$ cat config.mk
export PLATFORM = ihp-sg13g2
export DESIGN_NAME = wb_copy_master
export DESIGN_NICKNAME = d
export VERILOG_FILES = /design/src/rtl/wb_copy_pkg.sv /design/src/rtl/wb_copy_fifo.sv /design/src/rtl/wb_copy_master.sv
export SDC_FILE = /design/constraint.sdc
export NUM_CORES = 1
export LEC_CHECK = 0
export BUFFER_PORTS_ARGS = -buffer_cell sg13g2_buf_2
export CORE_MARGIN = 20
export CORE_UTILIZATION = 55
export CTS_CLUSTER_DIAMETER = 100
export DETAILED_ROUTE_END_ITERATION = 16
export PLACE_DENSITY = 0.75
export RECOVER_POWER = 50
export SYNTH_ARGS = -nofsm -noshare
export SYNTH_HDL_FRONTEND = slang
export SYNTH_SLANG_ARGS = --single-unit
$ cat constraint.sdc
create_clock -name clk -period 3.3 [get_ports clk]
set_clock_uncertainty 0.2 [all_clocks]
set_input_delay 0.99 -clock clk [delete_from_list [all_inputs] [get_ports clk]]
set_output_delay 0.99 -clock clk [all_outputs]
set_load 0.1 [all_outputs]
$ cat src/rtl/wb_copy_pkg.sv
// wb_copy_pkg: shared constants and state encoding for the wb_copy_master
// DMA copy engine.
//   CTI_CLASSIC / CTI_INCR / CTI_EOB : Wishbone B4 cycle type identifiers
//   BTE_LINEAR                       : linear burst type
//   state_e                          : copy engine control states
package wb_copy_pkg;

    localparam logic [2:0] CTI_CLASSIC = 3'b000;
    localparam logic [2:0] CTI_INCR    = 3'b010;
    localparam logic [2:0] CTI_EOB     = 3'b111;
    localparam logic [1:0] BTE_LINEAR  = 2'b00;

    typedef enum logic [1:0] {
        ST_IDLE = 2'b00,
        ST_RD   = 2'b01,
        ST_WR   = 2'b10,
        ST_DONE = 2'b11
    } state_e;

endpackage

$ cat src/rtl/wb_copy_fifo.sv
// wb_copy_fifo: DEPTH x 32-bit synchronous FIFO with show-ahead output.
// dout is a register that always holds the head word whenever the FIFO is
// not empty, so it can drive a bus output directly.
// Ports:
//   clk, rstn      : clock, asynchronous active-low reset
//   flush          : synchronous clear of all contents
//   push, din      : write request and data (ignored when full)
//   pop            : drop the head word (ignored when empty)
//   dout           : head word (registered)
//   empty, full    : occupancy flags
module wb_copy_fifo #(
    parameter int DEPTH = 16
) (
    input  logic        clk,
    input  logic        rstn,
    input  logic        flush,
    input  logic        push,
    input  logic [31:0] din,
    input  logic        pop,
    output logic [31:0] dout,
    output logic        empty,
    output logic        full
);

    localparam int AW = $clog2(DEPTH);

    logic [31:0]   mem_r [DEPTH];
    logic [AW-1:0] wr_ptr_r;
    logic [AW-1:0] rd_ptr_r;
    logic [AW-1:0] rd_nxt_s;
    logic [AW:0]   count_r;
    logic [31:0]   dout_r;
    logic          push_ok_s;
    logic          pop_ok_s;

    assign empty     = (count_r == {(AW+1){1'b0}});
    assign full      = (count_r == (AW+1)'(DEPTH));
    assign push_ok_s = push & ~full;
    assign pop_ok_s  = pop & ~empty;
    assign rd_nxt_s  = rd_ptr_r + AW'(1);
    assign dout      = dout_r;

    // Storage array; contents are don't-care until written.
    always_ff @(posedge clk) begin
        if (push_ok_s && !flush) begin
            mem_r[wr_ptr_r] <= din;
        end
    end

    // Pointers, occupancy and the registered head word.
    always_ff @(posedge clk or negedge rstn) begin
        if (!rstn) begin
            wr_ptr_r <= {AW{1'b0}};
            rd_ptr_r <= {AW{1'b0}};
            count_r  <= {(AW+1){1'b0}};
            dout_r   <= 32'h0000_0000;
        end else if (flush) begin
            wr_ptr_r <= {AW{1'b0}};
            rd_ptr_r <= {AW{1'b0}};
            count_r  <= {(AW+1){1'b0}};
            dout_r   <= 32'h0000_0000;
        end else begin
            if (push_ok_s) begin
                wr_ptr_r <= wr_ptr_r + AW'(1);
            end
            if (pop_ok_s) begin
                rd_ptr_r <= rd_nxt_s;
            end
            case ({push_ok_s, pop_ok_s})
                2'b10:   count_r <= count_r + (AW+1)'(1);
                2'b01:   count_r <= count_r - (AW+1)'(1);
                default: count_r <= count_r;
            endcase
            // Head moves to the next stored word on pop; a push into an
            // empty (or emptying) FIFO becomes the head immediately.
            if (pop_ok_s) begin
                if (count_r > (AW+1)'(1)) begin
                    dout_r <= mem_r[rd_nxt_s];
                end else if (push_ok_s) begin
                    dout_r <= din;
                end
            end else if (push_ok_s && empty) begin
                dout_r <= din;
            end
        end
    end

endmodule

$ cat src/rtl/wb_copy_master.sv
// wb_copy_master: Wishbone B4 initiator that copies a block of 32-bit words
// from a source to a destination address, chunk by chunk through a local
// buffer (read up to DEPTH words, then write them out, repeat).
// Build option: define WB_COPY_BURST_EN to issue incrementing bursts
// (CTI 3'b010, last beat of each phase 3'b111); otherwise classic cycles.
// Ports:
//   clk, rstn                 : clock, asynchronous active-low reset
//   i_cmd_valid/o_cmd_ready   : command handshake (ready only when idle)
//   i_cmd_src/dst/len         : byte addresses (low 2 bits ignored), words
//   o_busy, o_done, o_err     : status; done is a 1-cycle pulse, err sticky
//   o_wb_*                    : registered Wishbone master outputs
//   i_wb_rdt/ack/err          : Wishbone slave responses
module wb_copy_master
    import wb_copy_pkg::*;
#(
    parameter int DEPTH = 16,
    parameter int LEN_W = 16
) (
    input  logic             clk,
    input  logic             rstn,
    input  logic             i_cmd_valid,
    output logic             o_cmd_ready,
    input  logic [31:0]      i_cmd_src,
    input  logic [31:0]      i_cmd_dst,
    input  logic [LEN_W-1:0] i_cmd_len,
    output logic             o_busy,
    output logic             o_done,
    output logic             o_err,
    output logic [31:0]      o_wb_adr,
    output logic [31:0]      o_wb_dat,
    output logic [3:0]       o_wb_sel,
    output logic             o_wb_we,
    output logic             o_wb_cyc,
    output logic             o_wb_stb,
    output logic [2:0]       o_wb_cti,
    output logic [1:0]       o_wb_bte,
    input  logic [31:0]      i_wb_rdt,
    input  logic             i_wb_ack,
    input  logic             i_wb_err
);

    localparam int CW = $clog2(DEPTH) + 1;

    state_e           state_r, state_nx;
    logic [31:0]      src_r, src_nx;
    logic [31:0]      dst_r, dst_nx;
    logic [31:0]      adr_r, adr_nx;
    logic [LEN_W-1:0] rem_r, rem_nx;
    logic [CW-1:0]    beat_r, beat_nx;
    logic [CW-1:0]    chunk_r, chunk_nx;
    logic             cyc_r, cyc_nx;
    logic             we_r, we_nx;
    logic             err_r, err_nx;
    logic             done_r, done_nx;
    logic             busy_r, busy_nx;
    logic             ready_r, ready_nx;
    logic [2:0]       cti_r, cti_nx;
    logic [3:0]       sel_r, sel_nx;

    logic             push_s, pop_s, flush_s;
    logic             ack_s, berr_s;
    logic [2:0]       cti_launch_s, cti_next_s;
    logic [31:0]      fifo_dout_s;
    logic             fifo_empty_s, fifo_full_s;
    logic             unused_s;

    // Chunk length is the remaining count capped at the buffer depth.
    function automatic logic [CW-1:0] chunk_of(input logic [LEN_W-1:0] words);
        if (words >= LEN_W'(DEPTH)) begin
            chunk_of = CW'(DEPTH);
        end else begin
            chunk_of = CW'(words);
        end
    endfunction

    // stb mirrors cyc, so responses only count while our cycle is open.
    // An err wins over a simultaneous ack.
    assign ack_s  = i_wb_ack & cyc_r & ~i_wb_err;
    assign berr_s = i_wb_err & cyc_r;

`ifdef WB_COPY_BURST_EN
    assign cti_launch_s = (beat_r == CW'(1)) ? CTI_EOB : CTI_INCR;
    assign cti_next_s   = (beat_r == CW'(2)) ? CTI_EOB : CTI_INCR;
`else
    assign cti_launch_s = CTI_CLASSIC;
    assign cti_next_s   = CTI_CLASSIC;
`endif

    assign unused_s = ^{i_cmd_src[1:0], i_cmd_dst[1:0], fifo_empty_s, fifo_full_s};

    wb_copy_fifo #(.DEPTH(DEPTH)) u_fifo (
        .clk   (clk),
        .rstn  (rstn),
        .flush (flush_s),
        .push  (push_s),
        .din   (i_wb_rdt),
        .pop   (pop_s),
        .dout  (fifo_dout_s),
        .empty (fifo_empty_s),
        .full  (fifo_full_s)
    );

    // Next-state and next-output logic. Each phase opens its cycle one clock
    // after it is entered, which leaves the mandatory cyc-low gap between
    // the read and write phases.
    always_comb begin
        state_nx = state_r;
        src_nx   = src_r;
        dst_nx   = dst_r;
        adr_nx   = adr_r;
        rem_nx   = rem_r;
        beat_nx  = beat_r;
        chunk_nx = chunk_r;
        cyc_nx   = cyc_r;
        we_nx    = we_r;
        err_nx   = err_r;
        cti_nx   = cti_r;
        done_nx  = 1'b0;
        push_s   = 1'b0;
        pop_s    = 1'b0;
        flush_s  = 1'b0;

        case (state_r)
            ST_IDLE: begin
                if (i_cmd_valid && ready_r) begin
                    src_nx = {i_cmd_src[31:2], 2'b00};
                    dst_nx = {i_cmd_dst[31:2], 2'b00};
                    rem_nx = i_cmd_len;
                    err_nx = 1'b0;
                    if (i_cmd_len == {LEN_W{1'b0}}) begin
                        state_nx = ST_DONE;
                    end else begin
                        state_nx = ST_RD;
                        chunk_nx = chunk_of(i_cmd_len);
                        beat_nx  = chunk_of(i_cmd_len);
                    end
                end else begin
                    state_nx = ST_IDLE;
                end
            end

            ST_RD: begin
                if (!cyc_r) begin
                    cyc_nx = 1'b1;
                    we_nx  = 1'b0;
                    adr_nx = src_r;
                    cti_nx = cti_launch_s;
                end else if (berr_s) begin
                    cyc_nx   = 1'b0;
                    we_nx    = 1'b0;
                    cti_nx   = CTI_CLASSIC;
                    err_nx   = 1'b1;
                    flush_s  = 1'b1;
                    state_nx = ST_DONE;
                end else if (ack_s) begin
                    push_s  = 1'b1;
                    src_nx  = src_r + 32'd4;
                    adr_nx  = src_r + 32'd4;
                    beat_nx = beat_r - CW'(1);
                    cti_nx  = cti_next_s;
                    if (beat_r == CW'(1)) begin
                        cyc_nx   = 1'b0;
                        cti_nx   = CTI_CLASSIC;
                        beat_nx  = chunk_r;
                        state_nx = ST_WR;
                    end else begin
                        state_nx = ST_RD;
                    end
                end else begin
                    state_nx = ST_RD;
                end
            end

            ST_WR: begin
                if (!cyc_r) begin
                    cyc_nx = 1'b1;
                    we_nx  = 1'b1;
                    adr_nx = dst_r;
                    cti_nx = cti_launch_s;
                end else if (berr_s) begin
                    cyc_nx   = 1'b0;
                    we_nx    = 1'b0;
                    cti_nx   = CTI_CLASSIC;
                    err_nx   = 1'b1;
                    flush_s  = 1'b1;
                    state_nx = ST_DONE;
                end else if (ack_s) begin
                    pop_s   = 1'b1;
                    dst_nx  = dst_r + 32'd4;
                    adr_nx  = dst_r + 32'd4;
                    rem_nx  = rem_r - LEN_W'(1);
                    beat_nx = beat_r - CW'(1);
                    cti_nx  = cti_next_s;
                    if (beat_r == CW'(1)) begin
                        cyc_nx = 1'b0;
                        we_nx  = 1'b0;
                        cti_nx = CTI_CLASSIC;
                        if (rem_r == LEN_W'(1)) begin
                            state_nx = ST_DONE;
                        end else begin
                            state_nx = ST_RD;
                            chunk_nx = chunk_of(rem_r - LEN_W'(1));
                            beat_nx  = chunk_of(rem_r - LEN_W'(1));
                        end
                    end else begin
                        state_nx = ST_WR;
                    end
                end else begin
                    state_nx = ST_WR;
                end
            end

            ST_DONE: begin
                done_nx  = 1'b1;
                state_nx = ST_IDLE;
            end

            default: begin
                state_nx = ST_IDLE;
                cyc_nx   = 1'b0;
                flush_s  = 1'b1;
            end
        endcase

        sel_nx   = cyc_nx ? 4'hF : 4'h0;
        busy_nx  = (state_nx != ST_IDLE);
        ready_nx = (state_nx == ST_IDLE);
    end

    // State and registered-output update.
    always_ff @(posedge clk or negedge rstn) begin
        if (!rstn) begin
            state_r <= ST_IDLE;
            src_r   <= 32'h0000_0000;
            dst_r   <= 32'h0000_0000;
            adr_r   <= 32'h0000_0000;
            rem_r   <= {LEN_W{1'b0}};
            beat_r  <= {CW{1'b0}};
            chunk_r <= {CW{1'b0}};
            cyc_r   <= 1'b0;
            we_r    <= 1'b0;
            err_r   <= 1'b0;
            done_r  <= 1'b0;
            busy_r  <= 1'b0;
            ready_r <= 1'b1;
            cti_r   <= CTI_CLASSIC;
            sel_r   <= 4'h0;
        end else begin
            state_r <= state_nx;
            src_r   <= src_nx;
            dst_r   <= dst_nx;
            adr_r   <= adr_nx;
            rem_r   <= rem_nx;
            beat_r  <= beat_nx;
            chunk_r <= chunk_nx;
            cyc_r   <= cyc_nx;
            we_r    <= we_nx;
            err_r   <= err_nx;
            done_r  <= done_nx;
            busy_r  <= busy_nx;
            ready_r <= ready_nx;
            cti_r   <= cti_nx;
            sel_r   <= sel_nx;
        end
    end

    assign o_cmd_ready = ready_r;
    assign o_busy      = busy_r;
    assign o_done      = done_r;
    assign o_err       = err_r;
    assign o_wb_adr    = adr_r;
    assign o_wb_dat    = fifo_dout_s;
    assign o_wb_sel    = sel_r;
    assign o_wb_we     = we_r;
    assign o_wb_cyc    = cyc_r;
    assign o_wb_stb    = cyc_r;
    assign o_wb_cti    = cti_r;
    assign o_wb_bte    = BTE_LINEAR;

endmodule
After elaboration in Yosys (flattened, before gate mapping)
Memory sizes are Yosys's and may differ from the RTL's.
Index checks and enable logic that the tools add are counted.
{"block": "word_totals", "register_bits": 182, "latch_bits": 0, "mem_bits_rw": 512, "rom_bits": 0, "out_inout_bits": 80, "elab_cells": 188, "mem_count": 1}
{"block": "classes", "addsub": 8, "multipliers": 0, "n_div": 0, "n_lt_le_gt_ge": 3, "eq_ne": 29, "shift": 0, "muxes": 92, "bitwise_logic": 8, "n_reduce_logical": 28}
{"name": "u_fifo.mem_r", "depth": 16, "width": 32, "rd": 1, "rd_ports_with_merged_regs": 0, "write_ports": 1, "line_no": "wb_copy_fifo.sv:27", "rtl": "logic [31:0] mem_r [DEPTH];"}
{"cell": "32-bit two-way mux", "count": 15}
{"cell": "32-bit case mux with 2 select lines", "count": 3}
{"cell": "5-bit two-way mux", "count": 19}
{"cell": "32-bit by 3-bit adder with 32-bit output, second input constant", "count": 2}
{"cell": "16-bit two-way mux", "count": 4}
{"cell": "16-bit by 5-bit >= comparator with 1-bit output, second input constant", "count": 2}
{"cell": "16-bit case mux with 2 select lines", "count": 1}
{"cell": "1-bit two-way mux", "count": 25}
{"cell": "2-bit two-way mux", "count": 11}
{"cell": "4-bit two-way mux", "count": 5}
{"cell": "2-bit != test, second input constant", "count": 10}
{"cell": "5-bit case mux with 2 select lines", "count": 2}
{"cell": "16-bit by 1-bit equality test with 1-bit output, second input constant", "count": 1}
{"cell": "16-bit zero test", "count": 1}
{"cell": "16-bit by 1-bit subtractor with 16-bit output, second input constant", "count": 1}
{"cell": "3-bit != test, second input constant", "count": 5}
{"cell": "5-bit case mux with 3 select lines", "count": 1}
{"cell": "5-bit AND reduction", "count": 3}
{"cell": "2-bit nonzero test", "count": 7}
{"cell": "5-bit by 1-bit subtractor with 5-bit output, second input constant", "count": 2}
{"cell": "3-bit two-way mux", "count": 3}
{"cell": "9-bit AND reduction", "count": 1}
{"cell": "3-bit nonzero test", "count": 3}
{"cell": "4-bit by 1-bit adder with 4-bit output, second input constant", "count": 2}
{"cell": "other kinds (22)", "count": 39}

Longest topological paths before layout
{"block": "logic_depth", "depth_word": 11, "depth_mapped": 12}

By module
Synthesis repeated with hierarchy kept, for this count alone.
{"block": "unflattened", "cells_unflattened": 2914, "area_unflattened_um2": 64416.0}
{"mod": "wb_copy_fifo", "instances": 1, "cells_per_inst": 1818, "area_per_inst_um2": 49006.5, "seq_area_each_um2": 27286.8}
{"mod": "wb_copy_master", "instances": 1, "cells_per_inst": 1096, "area_per_inst_um2": 15409.5, "seq_area_each_um2": 6074.6}

Worst setup path before layout
OpenSTA, ideal clock, no wires.
{"block": "synth_path", "kind": "input-to-reg", "from": "input i_wb_err", "to": "memory u_fifo.mem_r[1][0]", "arrival_ns": 2.111, "required_ns": 2.978, "slack_ns": 0.866, "path_stages": 12, "cell_sequence": "buf_8 -> nand3b_1 -> buf_4 -> nor2_2 -> buf_8 -> nand3_1 -> or2_1 -> buf_4 -> nor3_2 -> buf_8 -> buf_16 -> mux2_1"}
{"block": "synth_between", "elab_chain_len": 10, "elab_cells_between_ends": 15, "classes_between": "9 x mux; 4 x bitwise; 2 x reduce/logical"}
{"element": "from (decl)", "line_no": "wb_copy_master.sv:39", "rtl": "input logic i_wb_err"}
{"element": "1-bit NOT", "line_no": "wb_copy_master.sv:78", "rtl": "assign ack_s = i_wb_ack & cyc_r & ~i_wb_err;"}
{"element": "1-bit bitwise AND", "line_no": "wb_copy_master.sv:78"}
{"element": "1-bit two-way mux", "line_no": "wb_copy_master.sv:155", "rtl": "end else if (ack_s) begin"}
{"element": "1-bit two-way mux", "line_no": "wb_copy_master.sv:148", "rtl": "end else if (berr_s) begin"}
{"element": "1-bit two-way mux"}
{"element": "1-bit two-way mux", "line_no": "wb_copy_master.sv:123", "rtl": "case (state_r)"}
{"element": "1-bit bitwise AND", "line_no": "wb_copy_fifo.sv:38", "rtl": "assign push_ok_s = push & ~full;"}
{"element": "1-bit logical AND (*)", "line_no": "wb_copy_fifo.sv:45", "rtl": "if (push_ok_s && !flush) begin"}
{"element": "1-bit two-way mux (*)", "line_no": "wb_copy_fifo.sv:45"}
{"element": "1-bit two-way mux (not written as such) (*)", "line_no": "wb_copy_fifo.sv:46", "rtl": "mem_r[wr_ptr_r] <= din;"}
{"element": "to (decl)", "line_no": "wb_copy_fifo.sv:27"}
Every way passes the cells marked *; elsewhere a longest branch is shown, timed or not.

Worst setup path in the final report
{"block": "layout_path", "from": "input i_wb_err", "to": "memory u_fifo.mem_r[8][1]"}
The elaborated chain is that of the path after synthesis.

==> out/results.txt <==
die width: 383 um
multiplexer area fraction after synthesis: 19.2%
Clk Latency, worst-skew pair: 350 ps
vias in the first global route: 26160
area of the multi-input gates: 25900 um^2
max-cap violation count: 0
TritonCTS Buffers: 103
R2R cell count: 9
Avg Cell Area, Syn: 20.1 um^2
global placement routability congestion: 0.520
clock share of power: 27.1%
combinational power share: 21.4%
clk root buf: buf_16
final worst slack: 390 ps
router iterations before antenna repair: 5
status: finished with violations
largest net degree at the start of global routing: 17
largest area contributor in the netlist: dfrbpq_1
fraction of layout cells with a size suffix above 1: 6.96%
DIE AREA: 147000 um^2
Hold Crit Class: reg2reg
RR Startpoint: u_fifo.rd_ptr_r[1]
unrepaired setup endpoints after global routing: false
sequential power share: 51.5%
final critical-path share of the clock period: 88.2%
Synth Cell Area: 64700 um^2
Worst R2R End: u_fifo.dout[19]
final core utilization: 62.8%
R2R Setup Slk: 820 ps
Worst setup EP type: flip-flop
DRC Markers: 0
slew margin rel.: 71.1%
Synth area leaders: dfrbpq_1 52%, mux2_1 18%, o21ai_1 4.3%
Yosys top cell area share: 51.6%
# setup viols final: 0
critical path fanouts, max: 8
Setup CP Type: in2reg
post-DR wirelength/cell: 33.0 um
synthesized flop and latch total: 681
hold buffers post-CTS: 0
Final Max Slew Viols: 0
Clk pin slew, worst setup/hold paths: 20 ps
Area Growth Syn to Fin: 13.2%
Ant. Diodes: 0
dpl hpwl: 99200 um
Net Switching: 7.31 mW
area fraction in compound gates after synthesis: 11.2%
Ys Warns: 1
row cnt: 90
DR vias: 25909
Initial Utilization: 55.5%
Post-layout nets: 4115
DR WL Metal3: 60000 um
predominant post-synthesis flop cell: dfrbpq_1
most frequent cell after synthesis: dfrbpq_1
post-synthesis simple-gate area fraction: 8.26%
cells after synthesis: 3210
register area: 33400 um^2
clock buffer depth: 3
fin cells: 4009
depth of the worst hold-timing path: 2
post-cts repair resize count: 0
Tmin final: 2910 ps
DP Worst Slack: 224 ps
CTS tree: built
failing checks: max-fanout violations
grt ovf: 0
final instance area: 73200 um^2
Tot GR Track Use: 11.4%
core area: 117000 um^2
tap cells: 0
WL Metal2: 67200 um
P per Cell Area: 377 nW/um^2
Unique masters post-synth: 39
register area share after synthesis: 51.6%
Fill cells: 5628
Worst Path Required: 3320 ps
first-pass GRT wire length: 197000 um
Inst Count DP: 3893
switching share of total power: 26.4%
Final ANT Viol Nets: 0
Setup TNS: 0 ps
max-fanout violation count: 1
CTS sink cnt: 681
initial antenna violation count: 0
crit path launch type: input pin
hold_ws: 79.7 ps
Data arrival, critical path: 2930 ps
num ports: 197
xor-xnor portion of the synthesized cell area: 1.44%
crit path from: i_wb_err
setup bufs post-CTS: 0
area post-placement: 68300 um^2
drt total wl: 132000 um
Pint: 20.3 mW
largest family of logic cells by synthesized area: multiplexers
Final Hold Viols: 0
Iter 0 DRT Violations: 1587
most frequent cells after synthesis: 681 x dfrbpq_1, 633 x mux2_1, 306 x o21ai_1
I/O Buffers: 185
Via density: 6.46
Fmax: 344 MHz
power after layout: 27.6 mW
Worst-Margin Slew: 725 ps
H-tree depth: 4
Die Y: 383 um
VDD IR max: 6900 uV
Leak: 3170 nW
worst setup path endpoint: u_fifo.mem_r[8][1]
Metal4 routed WL: 5130 um
-- per-layer routing --
layer	share of wire, %	global-route usage (%)	up-vias
Metal1	-	-	13010
Metal2	51	27.6	12179
Metal3	45	18.6	709
Metal4	3.9	0.262	11
Metal5	0.060	0	-
-- power by group through the flow --
| stage | clock network (mW) | logic [mW] | registers [mW] |
|---|---|---|---|
| after detailed placement | 0 | 5.93 | 14.3 |
| after floorplan | 0 | 3.94 | 15.0 |
| after global placement | 0 | 5.84 | 14.3 |
| after global routing | 7.79 | 6.38 | 14.4 |
| final | 7.49 | 5.90 | 14.2 |
| after CTS | 7.50 | 5.96 | 14.2 |
-- worst min-delay path by stage --
stage / from / to / slack (ps)
2_1_floorplan: chunk_r[1] / chunk_r[1] / 60
6_report: o_wb_adr[8] / o_wb_adr[8] / 80
3_5_place_dp: o_wb_adr[6] / o_wb_adr[6] / 80
5_1_grt: o_wb_adr[12] / o_wb_adr[12] / 100
4_1_cts: o_wb_adr[6] / o_wb_adr[6] / 80
3_3_place_gp: o_wb_adr[18] / o_wb_adr[18] / 70
-- layout make-up --
type	count	share of cell area [%]
clock buffers	113	7.00
multi-input cells	2041	35.3
repair buffers	602	6.55
clock inverters	3	0.0322
tie cells	519	5.14
flip-flops and latches	681	45.6
inverters	50	0.372
-- logic make-up after synthesis --
| logic type | after synthesis |
|---|---|
| xor gates and xnor gates | 64 |
| and+or+nand+nor | 593 |
| AOI/OAI and AO/OA | 726 |
| other | 2 |
| muxes | 658 |
| DFF | 681 |
| buffers and inverters | 486 |
-- critical path, cell delays in order --
cell,delay (ps)
buf_1,100
nand3b_1,230
nor2_1,250
nand2_1,160
nor3_1,240
nand3_1,290
buf_1,260
buf_2,220
mux2_1,180
-- cells in the final DEF, fill, tap and decap left out, drive strengths merged --
master,n
a21o,34
o21ai,306
tielo,7
nand3,77
xor2,16
mux4,25
xnor2,48
nor3,43
nand3b,8
a221oi,29
or2,13
nor2,102
nand2b,48
or3,6
a22oi,203
tiehi,512
nor2b,30
and4,13
a21oi,154
and2,23
nor4,19
dfrbpq,681
and3,17
or4,1
inv,53
nand4,30
nand2,163
mux2,633
buf,715
-- sequential cells by signal, summed over array words and instances, names as in the netlist, 2 cells and up --
register	flops
u_fifo.dout	32
state_r	2
beat_r	5
dst_r	30
rem_r	16
u_fifo.count_r	5
u_fifo.mem_r	512
u_fifo.wr_ptr_r	4
u_fifo.rd_ptr_r	4
o_wb_adr	30
src_r	30
chunk_r	5
(Power assumes the default switching activity.)
